$ cat src/rtl/booth_div.sv
// Sequential signed divider: 2*width-bit dividend by width-bit divisor, radix-2
// restoring on magnitudes with a sign/overflow fix-up cycle.
module booth_div #(
    parameter int unsigned width = 8
) (
    input  logic                 clk,
    input  logic                 rst_n,
    input  logic                 en,
    input  logic                 start,
    input  logic [2*width-1:0]   N,
    input  logic [width-1:0]     D,
    output logic                 busy,
    output logic                 done,
    output logic [width-1:0]     Q,
    output logic [width-1:0]     R,
    output logic                 dz,
    output logic                 ovf
);

    localparam int unsigned W2 = 2 * width;
    localparam int unsigned CW = $clog2(width + 1);
    localparam logic [width-1:0] MAX_POS = {1'b0, {(width-1){1'b1}}};
    localparam logic [width-1:0] MAX_NEG = {1'b1, {(width-1){1'b0}}};

    typedef enum logic [1:0] {IDLE, CALC, FIX} state_t;

    state_t            state;
    logic [CW-1:0]     cnt;
    logic [W2-1:0]     pr;
    logic [width-1:0]  dmag;
    logic              qs;
    logic              rs;
    logic              po;
    logic              z;

    logic [W2:0]       n_ext;
    logic [W2:0]       n_mag;
    logic [width:0]    d_ext;
    logic [width:0]    d_mag;
    logic [width:0]    hi_sh;
    logic [width-1:0]  diff;
    logic              fits;
    logic [W2-1:0]     pr_nxt;
    logic [width-1:0]  qmag;
    logic [width-1:0]  rmag;
    logic              q_ovf;

    assign busy = (state == CALC) || (state == FIX);

    // Operand magnitudes; one extra bit keeps |most negative| exact.
    always_comb begin
        n_ext = {N[W2-1], N};
        n_mag = N[W2-1] ? (W2+1)'(-n_ext) : n_ext;
        d_ext = {D[width-1], D};
        d_mag = D[width-1] ? (width+1)'(-d_ext) : d_ext;
    end

    // One restoring step: shift left, trial-subtract |D| from the top width+1 bits.
    always_comb begin
        hi_sh  = pr[W2-1:width-1];
        fits   = (hi_sh >= {1'b0, dmag});
        diff   = pr[W2-2:width-1] - dmag;
        pr_nxt = {(fits ? diff : pr[W2-2:width-1]), pr[width-2:0], fits};
    end

    // After width steps the low half is the quotient magnitude, the high half the remainder.
    always_comb begin
        qmag  = pr[width-1:0];
        rmag  = pr[W2-1:width];
        q_ovf = po || (!qs && (qmag > MAX_POS)) || (qs && (qmag > MAX_NEG));
    end

    always_ff @(posedge clk or negedge rst_n) begin
        if (!rst_n) begin
            state <= IDLE;
            cnt   <= '0;
            pr    <= '0;
            dmag  <= '0;
            qs    <= 1'b0;
            rs    <= 1'b0;
            po    <= 1'b0;
            z     <= 1'b0;
            done  <= 1'b0;
            Q     <= '0;
            R     <= '0;
            dz    <= 1'b0;
            ovf   <= 1'b0;
        end else if (en) begin
            case (state)
                IDLE: begin
                    done <= 1'b0;
                    if (start) begin
                        pr    <= n_mag[W2-1:0];
                        dmag  <= d_mag[width-1:0];
                        qs    <= N[W2-1] ^ D[width-1];
                        rs    <= N[W2-1];
                        po    <= (n_mag[W2:width] >= d_mag);
                        z     <= (D == '0);
                        cnt   <= '0;
                        state <= CALC;
                    end
                end
                CALC: begin
                    pr  <= pr_nxt;
                    cnt <= cnt + CW'(1);
                    if (cnt == CW'(width - 1)) begin
                        state <= FIX;
                    end
                end
                FIX: begin
                    done  <= 1'b1;
                    state <= IDLE;
                    if (z) begin
                        dz  <= 1'b1;
                        ovf <= 1'b0;
                        Q   <= '0;
                        R   <= '0;
                    end else if (q_ovf) begin
                        dz  <= 1'b0;
                        ovf <= 1'b1;
                        Q   <= '0;
                        R   <= '0;
                    end else begin
                        dz  <= 1'b0;
                        ovf <= 1'b0;
                        Q   <= qs ? width'(-qmag) : qmag;
                        R   <= rs ? width'(-rmag) : rmag;
                    end
                end
                default: state <= IDLE;
            endcase
        end
    end

endmodule

$ cat config.mk
export PLATFORM = asap7
export DESIGN_NAME = booth_div
export DESIGN_NICKNAME = d
export VERILOG_FILES = /design/src/rtl/booth_div.sv
export SDC_FILE = /design/constraint.sdc
export NUM_CORES = 1
export LEC_CHECK = 0
export BUFFER_PORTS_ARGS = -buffer_cell BUFx2_ASAP7_75t_R
export CAP_MARGIN = 20
export CELL_PAD_IN_SITES_DETAIL_PLACEMENT = 0
export CELL_PAD_IN_SITES_GLOBAL_PLACEMENT = 1
export CORE_MARGIN = 1.5
export CORE_UTILIZATION = 48
export CORNER = TC
export CTS_CLUSTER_SIZE = 16
export DETAILED_ROUTE_END_ITERATION = 7
export PLACE_DENSITY_LB_ADDON = 0.3
export SYNTH_ARGS = -nofsm -noshare
export SYNTH_HDL_FRONTEND = slang
export SYNTH_SLANG_ARGS = --single-unit
$ cat constraint.sdc
# times in ps, capacitances in fF
create_clock -name clk -period 460 [get_ports clk]
set_input_delay 46 -clock clk [delete_from_list [all_inputs] [get_ports clk]]
set_output_delay 46 -clock clk [all_outputs]
set_load 3 [all_outputs]
==> results.cfg, run 1 <==
[cts]
clkTransAtPathRegs_ps = 30
clock_sinks = 53
cts_setup_buffers = 0
root_buffer = BUFx4
ctsResizeCount = 0
cts-buffers-inserted = 5
cts.hold.buffers_added = 0
cts_tree = done
clockBufferDepth = 2
clock_latency_ps = 61
htreeDepth = 2

[logic_synthesis]
ys_seq_elements = 53
syn_avg_cell_area_um2 = 0.137
synth-main-ff-cell = DFFASRHQNx1
syn_area_um2 = 60.2
yosys_warnings = 1
seq_area_frac_synth_pct = 33.4
synth_cell_types = 38
synthArstFlopShare_pct = 100
synthCells = 438

[sta]
fin_worst_skew_ps = 4.60
worst_pin_slew_ps = 227
clock.fmax_mhz = 2290
finalSetupTns_ps = 0
slew_headroom_pct = 29.0
final-hold-violation-count = 0
period_needed_ps = 436
whs_ps = 14.3
slew_violations = 0
fin_crit_sh_pct = 94.8
rsz0062_at_grt = false
setup_viol = 0

[floorplan]
core_area_um2 = 124
rows = 41
fp.dieArea_um2 = 201
die_w_um = 14.2
ios = 48
initial_core_util_pct = 48.6
die_h_um = 14.2

[routing]
postRouteAntennaNets = 0
wirelength_mm = 1.15
drc_errors = 0
first_pass_iters = 4
viasPerCell = 6.81
dr_wl_m4_um = 82
vias = 4139
drt_iter0_drc = 80
m2_length_um = 463
wl_m3_um = 573
routedWlPerCell_um = 1.88

[power]
seq_power_share_pct = 31.1
max-vdd-ir-drop_mv = 5.32
sw_frac_of_total_pct = 40.3
intPower_uw = 517
power_density_mw_per_mm2 = 12800
comb_power_share_pct = 60.5
switchingPower_uw = 349
pwr-share-clk_pct = 8.4
leakage_nw = 44.6

[placement]
hpwlAfterDp_um = 928
place_congestion = 0.559
numPortBuffers = 47
place_area_um2 = 66.8

[global_routing]
grt_overflow = 0
grt_pass1_wl_mm = 1.90
grtUsageTotal_pct = 7.27
grt_max_degree = 54
grt_pass1_vias = 3962

[worst_setup_path]
cp.required_ps = 500
worstPathArrival_ps = 476
worstSetupStartpointType = flip-flop
crit_type = reg2reg
critPathCaptureType = flip-flop
cp_max_fo = 9

[final_layout]
fillers = 694
stdcell_area_um2 = 67.7
final_nets = 555
n_antenna_cell = 0
drive_gt1_share_pct = 36.7
syn2layout_area_growth_pct = 12.5

[status]
outcome = complete, no violations

[run]
maxCapViolations = 0

[worst_hold_path]
min_path_type = in2reg
-- worst max-delay path, stage by stage (launching register included) --
cell         delay, ps
DFFASRHQNx1         72
INVx1               19
AND2x2              25
FAx1                17
INVx1               23
FAx1                30
MAJx2               38
AO221x1             36
AOI221x1            41
NOR2x1              52
OA211x2             48
OAI22x1             14
-- synthesized netlist by cell type (all sizes together), types with 13 or more instances --
library cell	instances	area [µm²]
AND2	20	1.75
AO21	26	2.27
AO32	16	1.87
BUF	26	2.03
DFFASRHQN	53	20.1
INV	56	2.45
NAND2	25	2.19
NOR2	20	1.75
OA21	18	1.84
OAI21	13	1.52
OR3	15	1.31
XNOR2	37	5.93
XOR2	15	2.41
-- cell type report --
| cell class | count | area (µm²) | share of cell area (%) |
|---|---|---|---|
| Inverter | 56 | 2.45 | 3.62 |
| Tie cell | 53 | 2.32 | 3.43 |
| Multi-Input combinational cell | 302 | 35.5 | 52.5 |
| Tap cell | 82 | 2.39 | 3.53 |
| Clock buffer | 7 | 0.758 | 1.12 |
| Clock inverter | 1 | 0.0729 | 0.108 |
| Timing Repair Buffer | 54 | 4.04 | 5.97 |
| Sequential cell | 53 | 20.1 | 29.7 |
-- cells by family (layout without fill, tap and decap cells) --
group / after synthesis / in the layout / share of synthesized area, %
AOI/OAI and AO/OA: 120 / 120 / 24.3
DFF: 53 / 53 / 33.4
buffers and inverters: 82 / 118 / 7.44
and+or+nand+nor: 122 / 122 / 19.0
other: 1 / 53 / 0.0727
adders and majority gates: 8 / 8 / 1.99
xor gates and xnor gates: 52 / 52 / 13.9
-- path summary, 6_finish.rpt --
kind                       startpoint  slack (ps)        to  depth (start not counted)
hold / removal                     en          14  state[1]                          3
min in group asynchronous       rst_n          28      R[6]                          1
setup reg to reg              dmag[0]          24    pr[10]                         11
setup / recovery              dmag[0]          24    pr[10]                         11
hold reg to reg                   ovf          57       ovf                          1
max in group asynchronous       rst_n         386     pr[5]                          1
-- power by group through the flow --
stage	combinational (mW)	sequential [mW]	clock [mW]
global placement	0.520	0.272	0
detailed placement	0.524	0.274	0
floorplan	0.489	0.246	0
finish	0.524	0.269	0.0727
CTS	0.525	0.269	0.0739
global route	0.550	0.275	0.0779
-- stage by stage --
step                power (mW)  cells  util, %  setup WS, ps
detailed placement       0.798    600     54.0          29.8
finish                   0.866    608     54.7          24.1
floorplan                0.734    490        -          52.2
CTS                      0.868    608     54.7          25.4
global route             0.903    608     54.7          7.85
global placement         0.792    600     54.0          37.6
-- placed cells by master, fill, tap and decap left out, types with 4 or more instances in the layout --
master	n
OA211x2	12
BUFx4	5
OR2x2	9
DFFASRHQNx1	53
OR5x1	5
AO32x1	16
INVx1	56
AND2x2	20
OA31x2	5
AO221x1	8
NOR2x1	20
AO21x1	26
XOR2x2	15
AO22x1	4
AOI21x1	4
BUFx3	7
OAI21x1	13
NAND2x1	25
OR3x1	15
TIEHIx1	53
XNOR2x2	37
OA21x2	18
AND3x1	12
OR4x1	4
MAJx2	6
BUFx2	48
-- layer usage --
layer	part of all wire [%]	global-route usage [%]	vias to the layer above
M1	-	-	1632
M2	40	16.6	2316
M3	50	15.2	168
M4	7.2	1.74	23
M5	2.4	1.78	0
M6	0	0	0
M7	0	0	-
-- flip-flops by register name, summed over array words and instances, names as in the netlist, 2 cells and up --
register  cells
Q             8
R             8
cnt           4
dmag          8
pr           16
state         2
Power figures use the tool's default switching activity.
==> run 2: changes to the inputs <==
--- a/config.mk
+++ b/config.mk
@@ -14,7 +14,7 @@
 export CORNER = TC
 export CTS_CLUSTER_SIZE = 16
 export DETAILED_ROUTE_END_ITERATION = 7
-export PLACE_DENSITY_LB_ADDON = 0.3
+export PLACE_DENSITY_LB_ADDON = 0.1
 export SYNTH_ARGS = -nofsm -noshare
 export SYNTH_HDL_FRONTEND = slang
 export SYNTH_SLANG_ARGS = --single-unit
==> results.cfg, run 2 (synthesis results as in run 1) <==
[placement]
numPortBuffers = 47
hpwlAfterDp_um = 926
place_congestion = 0.590

[power]
power_density_mw_per_mm2 = 12700
max-vdd-ir-drop_mv = 6.00
leakage_nw = 44.6

[final_layout]
syn2layout_area_growth_pct = 12.8
final_nets = 555
mostFrequentLayoutCells = INVx1, DFFASRHQNx1, TIEHIx1
largest_register_ffs = 16
n_antenna_cell = 0
top_register = pr
drive_gt1_share_pct = 36.7
final_common_cell = INVx1

[global_routing]
grtUsageTotal_pct = 7.23
grt_pass1_wl_mm = 1.89
grt_max_degree = 54
grt_overflow = 0
grt_pass1_vias = 3855

[floorplan]
core_area_um2 = 124
die_w_um = 14.2
initial_core_util_pct = 48.6
fp.dieArea_um2 = 201
ios = 48
die_h_um = 14.2
rows = 41

[worst_setup_path]
crit_type = reg2reg
max_stage_delay_ps = 71
cp_cell_sequence = INVx1, AND2x2, FAx1, INVx1, FAx1, MAJx2, AO221x1, AOI221x1, NOR2x1, OA211x2, OAI22x1
cp_slowest_cell = DFFASRHQNx1
cp_max_fo = 9
reg2reg_from = dmag[0]
critical_path.top_delay_family = compound AO/OA/AOI/OAI gates
path_buf_inv = 2
critPathCaptureType = flip-flop
worstRegToRegCells = 11
cp.required_ps = 502
r2r_setup_slack_ps = 24
r2r-end = pr[10]
worstSetupStartpointType = flip-flop
worstPathArrival_ps = 478

[routing]
wirelength_mm = 1.16
viasPerCell = 6.85
dr_wl_m4_um = 80
postRouteAntennaNets = 0
first_pass_iters = 3
drc_errors = 0
routedWlPerCell_um = 1.90
m2_length_um = 480
vias = 4166
drt_iter0_drc = 69
wl_m3_um = 578

[sta]
fin_worst_skew_ps = 5.95
slew_headroom_pct = 22.9
final-hold-violation-count = 0
whs_ps = 14.6
clock.fmax_mhz = 2290
slew_violations = 0
finalSetupTns_ps = 0
period_needed_ps = 436
rsz0062_at_grt = false
setup_viol = 0
fin_crit_sh_pct = 94.9
worst_pin_slew_ps = 247

[worst_hold_path]
whs_endpoint = state[1]
min_path_cells = 3
worstHoldStart = en
min_path_type = in2reg

[status]
outcome = complete, no violations

[cts]
ctsResizeCount = 0
cts-buffers-inserted = 5
cts_tree = done
clock_latency_ps = 61
clock_sinks = 53
clockBufferDepth = 2
htreeDepth = 2
root_buffer = BUFx4
cts.hold.buffers_added = 0
cts_setup_buffers = 0
clkTransAtPathRegs_ps = 33

[run]
maxCapViolations = 0
## run 2: routing by layer
metal / vias to the layer above / part of all wire (%) / global-route usage, %
M5: 0 / 1.6 / 1.53
M2: 2339 / 41 / 16.6
M6: 0 / 0 / 0
M1: 1632 / - / -
M4: 18 / 6.9 / 1.82
M3: 177 / 50 / 15.1
M7: - / 0 / 0
## run 2: cell type report
class / instances / area, µm²
Tie cell: 53 / 2.32
Inverter: 56 / 2.45
Fill cell: 692 / 55.9
Clock inverter: 3 / 0.525
Timing Repair Buffer: 54 / 4.04
Multi-Input combinational cell: 302 / 35.5
Sequential cell: 53 / 20.1
Tap cell: 82 / 2.39
Clock buffer: 5 / 0.510
## run 2: through the flow
step / instance area, µm² / cells / power [mW] / worst slack, ps / util (%)
finish: 67.9 / 608 / 0.863 / 23.5 / 54.8
global route: 67.9 / 608 / 0.901 / 5.43 / 54.8
global placement: 66.8 / 600 / 0.791 / 30.5 / 54.0
detailed placement: 66.8 / 600 / 0.796 / 26.9 / 54.0
floorplan: 62.4 / 490 / 0.734 / 52.2 / -
CTS: 67.9 / 608 / 0.866 / 24.4 / 54.8
## run 2: how the worst max path moves through the flow
stage             from  endpoint  slack [ps]  cells after the start
4_1_cts        dmag[0]    pr[10]          24                     11
6_report       dmag[0]    pr[10]          24                     11
3_3_place_gp   dmag[0]    pr[10]          30                     11
3_5_place_dp   dmag[0]    pr[10]          27                     11
2_1_floorplan    pr[7]     pr[8]          52                     11
5_1_grt        dmag[0]    pr[10]           5                     11
## run 2: power breakdown
| group | switching, mW | internal (mW) | leakage, nW |
|---|---|---|---|
| clock network | 0.0485 | 0.0241 | 0.978 |
| registers | 0.0672 | 0.197 | 8.80 |
| logic | 0.236 | 0.290 | 34.8 |
| total | 0.352 | 0.511 | 44.6 |
## run 2: tightest hold or removal path: cells and delay by family
family                 cells  cell delay, ps
buffers and inverters      2              27
AOI/OAI and AO/OA          1              22
==> run 3: changes to the inputs <==
--- a/config.mk
+++ b/config.mk
@@ -9,10 +9,8 @@
 export CAP_MARGIN = 20
 export CELL_PAD_IN_SITES_DETAIL_PLACEMENT = 0
 export CELL_PAD_IN_SITES_GLOBAL_PLACEMENT = 1
-export CORE_MARGIN = 1.5
 export CORE_UTILIZATION = 48
 export CORNER = TC
-export CTS_CLUSTER_SIZE = 16
 export DETAILED_ROUTE_END_ITERATION = 7
 export PLACE_DENSITY_LB_ADDON = 0.1
 export SYNTH_ARGS = -nofsm -noshare
==> constraint.sdc (replaced) <==
# times in ps, capacitances in fF
create_clock -name clk -period 480 [get_ports clk]
set_input_delay 48 -clock clk [delete_from_list [all_inputs] [get_ports clk]]
set_output_delay 48 -clock clk [all_outputs]
set_load 3 [all_outputs]
==> results.cfg, run 3 (synthesis results as in run 1) <==
[cts]
htreeDepth = 2
root_buffer = BUFx4
clock_latency_ps = 61
clockBufferDepth = 2
cts_tree = done
clock_sinks = 53
cts-buffers-inserted = 5
cts.hold.buffers_added = 0
clkTransAtPathRegs_ps = 32
ctsResizeCount = 0
cts_setup_buffers = 0

[routing]
viasPerCell = 6.85
drc_errors = 0
wirelength_mm = 1.13
vias = 4154
drt_iter0_drc = 85
routedWlPerCell_um = 1.87
m2_length_um = 465
postRouteAntennaNets = 0
first_pass_iters = 4
wl_m3_um = 561
dr_wl_m4_um = 84

[global_routing]
grt_pass1_vias = 3814
grt_pass1_wl_mm = 1.88
grt_max_degree = 54
grt_overflow = 0
grtUsageTotal_pct = 8.16

[sta]
slew_violations = 0
whs_ps = 17.5
setup_viol = 0
worst_pin_slew_ps = 229
final-hold-violation-count = 0
fin_crit_sh_pct = 91.9
period_needed_ps = 441
fin_worst_skew_ps = 5.39
slew_headroom_pct = 28.5
rsz0062_at_grt = false
finalSetupTns_ps = 0
clock.fmax_mhz = 2270

[power]
seq_power_share_pct = 31.7
intPower_uw = 486
leakage_nw = 44.3
sw_frac_of_total_pct = 40.8
comb_power_share_pct = 60.3
max-vdd-ir-drop_mv = 4.73
power_density_mw_per_mm2 = 12200
switchingPower_uw = 335
pwr-share-clk_pct = 8.1
total_power_uw = 822

[floorplan]
die_w_um = 13.2
die_h_um = 13.2
rows = 41
ios = 48
core_area_um2 = 123
initial_core_util_pct = 48.9
fp.dieArea_um2 = 174

[placement]
numPortBuffers = 47
place_congestion = 0.576
place_inst = 598
hpwlAfterDp_um = 895

[status]
outcome = complete, no violations

[final_layout]
mostFrequentLayoutCells = INVx1, DFFASRHQNx1, TIEHIx1
top_register = pr
syn2layout_area_growth_pct = 12.1
fillers = 698
fin_cells = 606
drive_gt1_share_pct = 36.5
n_antenna_cell = 0
largest_register_ffs = 16
final_common_cell = INVx1
final_nets = 553
final_util_pct = 54.7

[worst_setup_path]
worstPathArrival_ps = 481
worstSetupStartpointType = flip-flop
crit_type = reg2reg
cp_max_fo = 9
cp.required_ps = 520
critPathCaptureType = flip-flop

[worst_hold_path]
min_path_type = in2reg

[run]
maxCapViolations = 0
## run 3: cell type report
type                       instances  area [µm²]  area share [%]
tie                               53        2.32            3.44
tap                               82        2.39            3.55
clock inverter                     2       0.175           0.260
clock buffer                       6       0.583           0.865
sequential                        53        20.1            29.8
timing repair buffer              52        3.86            5.73
inverter                          56        2.45            3.63
multi-input combinational        302        35.5            52.7
## run 3: worst paths after layout
check                        start       to  slack, ps  depth (start not counted)
min in group asynchronous    rst_n     R[7]         31                          1
setup reg to reg           dmag[0]    pr[9]         39                         11
max in group asynchronous    rst_n     done        405                          1
setup / recovery           dmag[0]    pr[9]         39                         11
hold / removal                D[6]  dmag[6]         18                          3
hold reg to reg                ovf      ovf         56                          1
## run 3: worst max-delay path, stage by stage, from the launching register on
cell and delay (ps):
DFFASRHQNx1 71, INVx1 19, AND2x2 25, FAx1 17, INVx1 23, FAx1 30
MAJx2 40, AO221x1 36, AOI221x1 43, NOR2x1 53, OA211x2 48, OAI22x1 14
## run 3: metrics by stage
step | instance area [µm²] | setup slack [ps]
final | 67.4 | 38.9
after floorplan | 62.4 | 72.2
after CTS | 67.4 | 42.0
after detailed placement | 66.7 | 45.8
after global placement | 66.7 | 51.1
after global routing | 67.4 | 22.5
## run 3: metal layers
metal  up-vias  share of wire, %  GRT usage, %
M7           -                 0             0
M6           0                 0             0
M5           0               1.9          1.73
M4          17               7.4          2.06
M3         194                50          16.3
M2        2315                41          19.8
M1        1628                 -             -
## run 3: power groups by stage
stage               Clock, mW  Sequential, mW  Combinational, mW
floorplan                   0           0.236              0.468
global placement            0           0.264              0.491
detailed placement          0           0.265              0.495
CTS                    0.0676           0.261              0.496
global route           0.0711           0.266              0.520
finish                 0.0664           0.260              0.495
